$ cat config.mk
export PLATFORM = asap7
export DESIGN_NAME = reg_file_arbiter
export DESIGN_NICKNAME = d
export VERILOG_FILES = /design/src/rtl/reg_file_arbiter.sv
export SDC_FILE = /design/constraint.sdc
export NUM_CORES = 1
export LEC_CHECK = 0
export ABC_AREA = 0
export CAP_MARGIN = 20
export CORE_UTILIZATION = 60
export CORNER = TC
export CTS_CLUSTER_SIZE = 40
export DETAILED_ROUTE_END_ITERATION = 12
export DONT_BUFFER_PORTS = 1
export PLACE_DENSITY_LB_ADDON = 0.1
export RECOVER_POWER = 50
export SLEW_MARGIN = 20
export SYNTH_ARGS = -nofsm -noshare
export SYNTH_HDL_FRONTEND = slang
export SYNTH_SLANG_ARGS = --single-unit
$ cat constraint.sdc
# times in ps, capacitances in fF
create_clock -name clk -period 280 [get_ports clk]
set_input_delay 42 -clock clk [delete_from_list [all_inputs] [get_ports clk]]
set_output_delay 42 -clock clk [all_outputs]
set_load 0.5 [all_outputs]
$ cat src/rtl/reg_file_arbiter.sv
// Two-requester arbiter that time-shares a 4-entry register file port.
// Each ACCESS cycle serves one operation; the current owner is masked so back-to-back grants alternate.
module reg_file_arbiter (
  input  logic       clk,
  input  logic       Reset,
  input  logic       ReqA,
  input  logic       ReqB,
  input  logic       WeA,
  input  logic       WeB,
  input  logic [1:0] AddrA,
  input  logic [1:0] AddrB,
  input  logic [7:0] WDataA,
  input  logic [7:0] WDataB,
  input  logic [7:0] RegRData,
  output logic [3:0] RegNum,
  output logic       RegCE,
  output logic [7:0] RegWData,
  output logic       GntA,
  output logic       GntB,
  output logic       RValidA,
  output logic       RValidB,
  output logic [7:0] RData
);

  typedef enum logic {IDLE, ACCESS} state_t;

  state_t      state_q, state_d;
  logic        owner_q, owner_d;   // 0 = A, 1 = B
  logic        last_q, last_d;
  logic        we_q, we_d;
  logic [1:0]  addr_q, addr_d;
  logic [7:0]  wdata_q, wdata_d;
  logic        rvalid_a_q, rvalid_a_d;
  logic        rvalid_b_q, rvalid_b_d;
  logic [7:0]  rdata_q, rdata_d;

  logic access;
  logic req_a_eff, req_b_eff;
  logic win, win_b;

  always_comb begin
    state_d    = state_q;
    owner_d    = owner_q;
    last_d     = last_q;
    we_d       = we_q;
    addr_d     = addr_q;
    wdata_d    = wdata_q;
    rdata_d    = rdata_q;

    access    = (state_q == ACCESS);
    req_a_eff = ReqA & ~(access & ~owner_q);
    req_b_eff = ReqB & ~(access & owner_q);
    win       = req_a_eff | req_b_eff;
    // On a tie the requester that did not own the port last time wins.
    win_b     = req_b_eff & (~req_a_eff | ~last_q);

    state_d = win ? ACCESS : IDLE;
    if (win) begin
      owner_d = win_b;
      last_d  = win_b;
      we_d    = win_b ? WeB    : WeA;
      addr_d  = win_b ? AddrB  : AddrA;
      wdata_d = win_b ? WDataB : WDataA;
    end

    rvalid_a_d = access & ~we_q & ~owner_q;
    rvalid_b_d = access & ~we_q & owner_q;
    if (access && !we_q) rdata_d = RegRData;

    RegNum   = access ? (4'b0001 << addr_q) : 4'b0000;
    RegCE    = access & we_q & ~Reset;
    RegWData = wdata_q;
    GntA     = access & ~owner_q;
    GntB     = access & owner_q;
    RValidA  = rvalid_a_q;
    RValidB  = rvalid_b_q;
    RData    = rdata_q;
  end

  always_ff @(posedge clk) begin
    if (Reset) begin
      state_q    <= IDLE;
      owner_q    <= 1'b0;
      last_q     <= 1'b1;
      we_q       <= 1'b0;
      addr_q     <= 2'd0;
      wdata_q    <= 8'h00;
      rvalid_a_q <= 1'b0;
      rvalid_b_q <= 1'b0;
      rdata_q    <= 8'h00;
    end else begin
      state_q    <= state_d;
      owner_q    <= owner_d;
      last_q     <= last_d;
      we_q       <= we_d;
      addr_q     <= addr_d;
      wdata_q    <= wdata_d;
      rvalid_a_q <= rvalid_a_d;
      rvalid_b_q <= rvalid_b_d;
      rdata_q    <= rdata_d;
    end
  end

endmodule

## Word-level counts from Yosys, hierarchy flattened

Cells that the tools add are included.

| word-level totals | value |
|---|---|
| flip-flop bits (word level) | 24 |
| input port bits | 34 |
| output and inout port bits | 25 |
| logic and storage cells | 36 |

| operators by class | value |
|---|---|
| shift operators | 1 |
| multiplexer cells | 5 |
| bitwise logic cells | 19 |
| reductions and logical operators | 2 |

Operator list:

| operator | number |
|---|---|
| $and 1x1->1 | 10 |
| $mux 8 | 1 |
| $not 1->1 | 7 |
| $mux 4 | 1 |
| $shl 1x2->4 const A | 1 |
| $mux 1 | 2 |
| $mux 2 | 1 |
| $or 1x1->1 | 2 |
| $logic_and 1x1->1 | 1 |
| $logic_not 1->1 | 1 |

## Longest topological paths before layout

Gate-level depths: netlist (run 1).

| logic depth | value |
|---|---|
| depth in word-level cells | 8 |
| gate-level depth with buffers | 7 |
| mapped depth without buffers | 5 |

## Least setup slack after synthesis (run 1)

No wires, ideal clock.

| timing path | value |
|---|---|
| kind | register to register |
| from | register owner_q |
| to | register wdata_q[0] (netlist: RegWData[0]) |
| setup time | 18.6 ps |
| data arrival time | 202.4 ps |
| data required time | 261.4 ps |
| path slack | 58.9 ps |
| stages on the path, launching flop included | 7 |
| buffers on the path | 1 |
| cells stage by stage | DFFHQNx1 -> OR2x2 -> OA21x2 -> OA22x2 -> NOR2x1 -> BUFx2 -> AO22x2 |

| on the way | value |
|---|---|
| longest elaborated chain between the ends | 8 |

Ends and longest elaborated chain:

| what | RTL line | text |
|---|---|---|
| from (decl) | 28 | `logic owner_q, owner_d;` |
| from (signal assigned) | 93 | `owner_q <= owner_d;` |
| $not 1->1 | 51 | `req_a_eff = ReqA & ~(access & ~owner_q);` |
| $and 1x1->1 | 51 |  |
| $not 1->1 | 51 |  |
| $and 1x1->1 | 51 |  |
| $not 1->1 | 55 | `win_b = req_b_eff & (~req_a_eff \| ~last_q);` |
| $or 1x1->1 | 55 |  |
| $and 1x1->1 | 55 |  |
| $mux 8 | 63 | `wdata_d = win_b ? WDataB : WDataA;` |
| to (signal assigned) | 97 | `wdata_q <= wdata_d;` |
| to (decl) | 32 | `logic [7:0] wdata_q, wdata_d;` |

Several ways; a longest one is shown, not always the timed one.
A chain may end at the register's enable or synchronous reset.

## Worst setup path in the final report (run 1)

| timing path | value |
|---|---|
| from | register state_q (netlist: access) |
| to | output port RegNum[1] |

| on the way | value |
|---|---|
| longest elaborated chain between the ends | 1 |

Ends and longest elaborated chain:

| what | RTL line | text |
|---|---|---|
| from (decl) | 27 | `state_t state_q, state_d;` |
| from (signal assigned) | 92 | `state_q <= state_d;` |
| $mux 4 | 70 | `RegNum = access ? (4'b0001 << addr_q) : 4'b0000;` |
| to (decl) | 15 | `output logic [3:0] RegNum,` |

Every way passes these cells.

==> flow_metrics.env, run 1 <==
export IMPL_synth_area_per_cell_sq_um=0.124
export IMPL_hold_path_class="primary input to register"
export IMPL_fp_dieW_um=7.21
export IMPL_design_portCount=59
export IMPL_setup_tns_ps=0
export IMPL_synth_cell_types=19
export IMPL_synthesis_nets=165
export IMPL_initial_core_util_pct=65.3
export IMPL_cts_tree="built"
export IMPL_drt_iter0_drc=14
export IMPL_crit_path_max_fanout=10
export IMPL_finalWirelength_um=296
export IMPL_dpl_hpwl_um=236
export IMPL_ys_warn_count=1
export IMPL_finalCriticalPeriod_ps=266
export IMPL_final_area_sq_um=17.6
export IMPL_netlist_area_sq_um=16.3
export IMPL_use_m4_pct=5.16
export IMPL_finalHoldViolations=0
export IMPL_worst_slew_pin_slew_ps=93.6
export IMPL_num_antenna_cells=0
export IMPL_area_growth_pct=8.06
export IMPL_grt_max_degree=14
export IMPL_required_ps=238
export IMPL_fmax_mhz=3760
export IMPL_fin_skew_ps=3.90
export IMPL_fillCellCount=141
export IMPL_start_kind="register"
export IMPL_placed_cells=160
export IMPL_synth_top_cells_by_area="DFFHQNx1, AO21x1, AO22x2"
export IMPL_post_cts_resized=0
export IMPL_htreeDepth=1
export IMPL_root_buffer="BUFx2"
export IMPL_path_clk_slew_ps=40
export IMPL_relSlewSlack_pct=70.8
export IMPL_postRouteAntennaNets=0
export IMPL_synth_top_cell_by_area="DFFHQNx1"
export IMPL_drive_gt1_share_pct=37.2
export IMPL_setup_viol=0
export IMPL_power_density_nw_per_um2=11900
export IMPL_rsz0062_at_grt="no"
export IMPL_yosys_register_bits=24
export IMPL_clk_latency_ps=49
export IMPL_gp_congestion=0.522
export IMPL_drc=0
export IMPL_worstPathArrival_ps=224
export IMPL_synth_top_area_share_pct=43.0
export IMPL_core_area_sq_um=24.9
export IMPL_nNetsFinal=172
export IMPL_cts_sinks=24
export IMPL_fin_total_pwr_uw=210
export IMPL_track_usage_pct=7.01
export IMPL_dr_total_vias=1078
export IMPL_stdcell_count=173
export IMPL_use_m3_pct=11.7
export IMPL_grtUsagem2_pct=14.5
export IMPL_drv_cap=0
export IMPL_vdd_drop_max_uv=6180
export IMPL_grt_overflow=0
export IMPL_dpl_instance_area_sq_um=16.6
export IMPL_status="finished clean"
export IMPL_leakage_nw=14.0
export IMPL_numCtsBuffers=3
export IMPL_rrSetupSlack_ps=41
export IMPL_rows=18
export IMPL_grt_pass1_wl_um=467
export IMPL_dieArea_sq_um=52.0
export IMPL_vias_per_cell=6.23
export IMPL_routedWlPerCell_um=1.71
export IMPL_cts_buffer_depth=2
export IMPL_io_buffers=0
export IMPL_path_class="register to output port"
export IMPL_first_global_vias=1115
export IMPL_final_common_cell="INVx1"
export IMPL_grt_busiest_layer="M2"
export IMPL_die_h_um=7.21
export IMPL_finalCritPeriodShare_pct=95.0
export IMPL_final_cell_mix="INVx1, DFFHQNx1, AO21x1"
export IMPL_slew_viol_final=0
export IMPL_syn_inst=131
export IMPL_critPathCaptureType="output port"
export IMPL_yosysSeqAreaShare_pct=43.0
export IMPL_postLayoutCoreUtil_pct=70.6
export IMPL_drtPass1Iterations=4
## cells by family (layout without fill, tap and decap cells)
logic type	count (synthesis)	count (layout)	synth area share (%)
AOI/OAI and AO/OA	45	45	30.5
buffers and inverters	36	42	12.5
and+or+nand+nor	26	26	14.0
DFF	24	24	43.0
## synth_stat cells (all sizes together)
master / instances
AO22: 11
AND3: 5
AND2: 13
INV: 28
DFFHQN: 24
OA22: 1
AOI21: 1
BUF: 8
AO21: 19
OA21: 4
OAI21: 1
OR3: 3
OA211: 8
OR2: 1
NOR2: 2
NAND2: 2
## worst paths after layout
| check | from | endpoint | cells after the start |
|---|---|---|---|
| worst max-delay path | access | RegNum[1] | 3 |
| worst min-delay path | RegRData[6] | RData[6] | 1 |
| worst max register to register | owner_q | RegWData[5] | 5 |
| worst min register to register | RegWData[4] | RegWData[4] | 2 |
## area by class of cell
class                           instances  area [sq um]  area share (%)
Multi-Input combinational cell         71          7.25            41.2
Inverter                               28          1.22            6.96
Tap cell                               36          1.05            5.97
Clock buffer                            4         0.335            1.91
Timing Repair Buffer                   10         0.744            4.23
Sequential cell                        24          7.00            39.8
## worst max-delay path, cell delays in order (launching register included)
cell and delay, ps:
DFFHQNx1 81, INVx1 32, BUFx3 33, AND3x1 29
## power breakdown
group	switching (mW)	total, mW	internal [mW]
clock network	0.0303	0.0479	0.0176
registers	0.00566	0.119	0.113
logic	0.0195	0.0430	0.0236
total	0.0554	0.210	0.154
## layer usage
metal,part of all wire [%],vias up,routed length [um]
M7,0,-,0
M6,0,0,0
M5,8.8,0,26
M4,18,29,53
M3,40,85,117
M2,33,523,99
M1,-,441,-
## metrics by stage
| step | hold WS (ps) | setup slack, ps |
|---|---|---|
| 3_5_place_dp | 37.4 | 43.6 |
| 4_1_cts | 0.804 | 14.0 |
| 6_report | 1.70 | 14.1 |
| 3_3_place_gp | 37.4 | 49.0 |
| 5_1_grt | 0.0933 | 5.88 |
| 2_1_floorplan | 36.7 | 58.9 |
## registers in the layout, indices dropped and copies added, names as in the netlist
register	flops
owner_q	1
addr_q	2
last_q	1
we_q	1
RegWData	8
RValidB	1
access	1
RData	8
RValidA	1
## repair_timing
| item | CTS | global route |
|---|---|---|
| endpoints found under the hold margin | 2 | 7 |
| hold buffers | 2 | 7 |
| setup buffers | 0 | 0 |
No activity file was read; power rests on OpenSTA's default activity.
==> run 2, diff against run 1 <==
CORE_UTILIZATION = 55   (was 60)
REMOVE_ABC_BUFFERS = 1   (was unset)
==> run 2 against run 1 <==
Worst setup slack better by 3.9 ps; flip-flop and latch count unchanged; sequential power about the same; total power down 0.17%; design area about the same; routed wire length up 7.1%; non-clock buffer count decreased by 1; combinational power hardly changed; count of clock-buffer cells in the layout stayed put; global-route usage is 0.11 points lower; sequential share of layout area hardly changed; clock skew rose by 0.52 ps; critical endpoint unchanged.
==> flow_metrics.env, run 2 (synthesis results as in run 1) <==
export IMPL_io_buffers=0
export IMPL_crit_path_max_fanout=11
export IMPL_finalCritPeriodShare_pct=93.6
export IMPL_path_class="register to output port"
export IMPL_grt_pass1_wl_um=498
export IMPL_cts_buffer_depth=2
export IMPL_setup_viol=0
export IMPL_clkPwrFrac_pct=22.7
export IMPL_path_clk_slew_ps=39
export IMPL_root_buffer="BUFx2"
export IMPL_p_int_uw=154
export IMPL_dpl_instance_area_sq_um=16.7
export IMPL_leakage_nw=13.9
export IMPL_drtPass1Iterations=2
export IMPL_drt_iter0_drc=20
export IMPL_finalWirelength_um=317
export IMPL_track_usage_pct=6.90
export IMPL_slew_viol_final=0
export IMPL_rows=19
export IMPL_dieArea_sq_um=55.4
export IMPL_gp_congestion=0.516
export IMPL_seqPwrFrac_pct=56.8
export IMPL_fin_total_pwr_uw=209
export IMPL_numCtsBuffers=3
export IMPL_drv_cap=0
export IMPL_p_sw_uw=55.2
export IMPL_dpl_hpwl_um=244
export IMPL_combPwrFrac_pct=20.5
export IMPL_required_ps=238
export IMPL_rsz0062_at_grt="no"
export IMPL_placed_cells=162
export IMPL_critPathCaptureType="output port"
export IMPL_finalHoldViolations=0
export IMPL_design_portCount=59
export IMPL_fmax_mhz=3820
export IMPL_startpoint="access"
export IMPL_cts_sinks=24
export IMPL_clk_latency_ps=49
export IMPL_start_kind="register"
export IMPL_postRouteAntennaNets=0
export IMPL_htreeDepth=1
export IMPL_min_from="RegRData[7]"
export IMPL_vias_per_cell=6.48
export IMPL_final_setup_worst_slack_ps=17.9
export IMPL_final_common_cell="INVx1"
export IMPL_fillCellCount=162
export IMPL_area_growth_pct=7.97
export IMPL_nNetsFinal=171
export IMPL_cts_tree="built"
export IMPL_drc=0
export IMPL_grt_overflow=0
export IMPL_vdd_drop_max_uv=5040
export IMPL_post_cts_resized=0
export IMPL_hold_path_class="primary input to register"
export IMPL_core_area_sq_um=27.7
export IMPL_final_cell_mix="INVx1, DFFHQNx1, AO21x1"
export IMPL_routedWlPerCell_um=1.82
export IMPL_status="finished clean"
export IMPL_relSlewSlack_pct=68.3
export IMPL_setup_tns_ps=0
export IMPL_grt_max_degree=14
export IMPL_num_antenna_cells=0
export IMPL_finalCriticalPeriod_ps=262
export IMPL_dp_slack_ps=40.5
export IMPL_fp_dieW_um=7.44
export IMPL_drive_gt1_share_pct=36.8
export IMPL_fin_skew_ps=4.42
export IMPL_worstPathArrival_ps=220
export IMPL_final_area_sq_um=17.6
export IMPL_worst_slew_pin_slew_ps=101
export IMPL_power_density_nw_per_um2=11900
export IMPL_swShare_pct=26.4
export IMPL_stdcell_count=174
export IMPL_first_global_vias=1111
export IMPL_r2r_start="owner_q"
export IMPL_die_h_um=7.44
export IMPL_initial_core_util_pct=58.8
export IMPL_dr_total_vias=1127
-- run 2: timing repair --
action	in CTS	in global routing
hold buffers	2	6
hold endpoints to repair	2	6
setup buffers	0	0
-- run 2: power groups by stage --
stage                     clock (mW)  sequential (mW)  combinational (mW)
final                         0.0476            0.119              0.0428
after global placement             0            0.123              0.0404
after global routing          0.0508            0.119              0.0454
after CTS                     0.0482            0.119              0.0418
after floorplan                    0            0.123              0.0364
after detailed placement           0            0.123              0.0410
-- run 2: metrics by stage --
step | utilization, % | hold slack, ps
2_1_floorplan | - | 36.7
3_3_place_gp | 60.2 | 37.2
3_5_place_dp | 60.2 | 37.2
4_1_cts | 61.9 | 1.48
5_1_grt | 63.5 | 0.217
6_report | 63.5 | 3.04
-- run 2: critical path, cell delays in order, from the launching register on --
cell	delay (ps)
DFFHQNx1	80
INVx1	28
BUFx3	32
AND3x1	28
-- run 2: final cells by class --
cell class	count	area (sq um)	share of cell area, %
sequential	24	7.00	39.8
multi-input combinational	71	7.25	41.2
inverter	28	1.22	6.97
clock buffer	4	0.335	1.91
tap	38	1.11	6.30
timing repair buffer	9	0.671	3.81
-- run 2: path summary, 6_finish.rpt --
| kind | endpoint | slack (ps) | cells past startpoint |
|---|---|---|---|
| max | RegNum[1] | 18 | 3 |
| min | RData[7] | 3 | 1 |
| max reg2reg | addr_q[0] | 38 | 5 |
| min reg2reg | RegWData[6] | 65 | 2 |
-- run 2: metal layers --
| layer | GRT usage (%) | wire (um) | vias to the layer above |
|---|---|---|---|
| M7 | 0 | 0 | - |
| M6 | 0 | 0 | 0 |
| M5 | 5.17 | 38 | 0 |
| M4 | 3.62 | 34 | 37 |
| M3 | 10.9 | 118 | 91 |
| M2 | 14.9 | 125 | 560 |
| M1 | - | - | 439 |
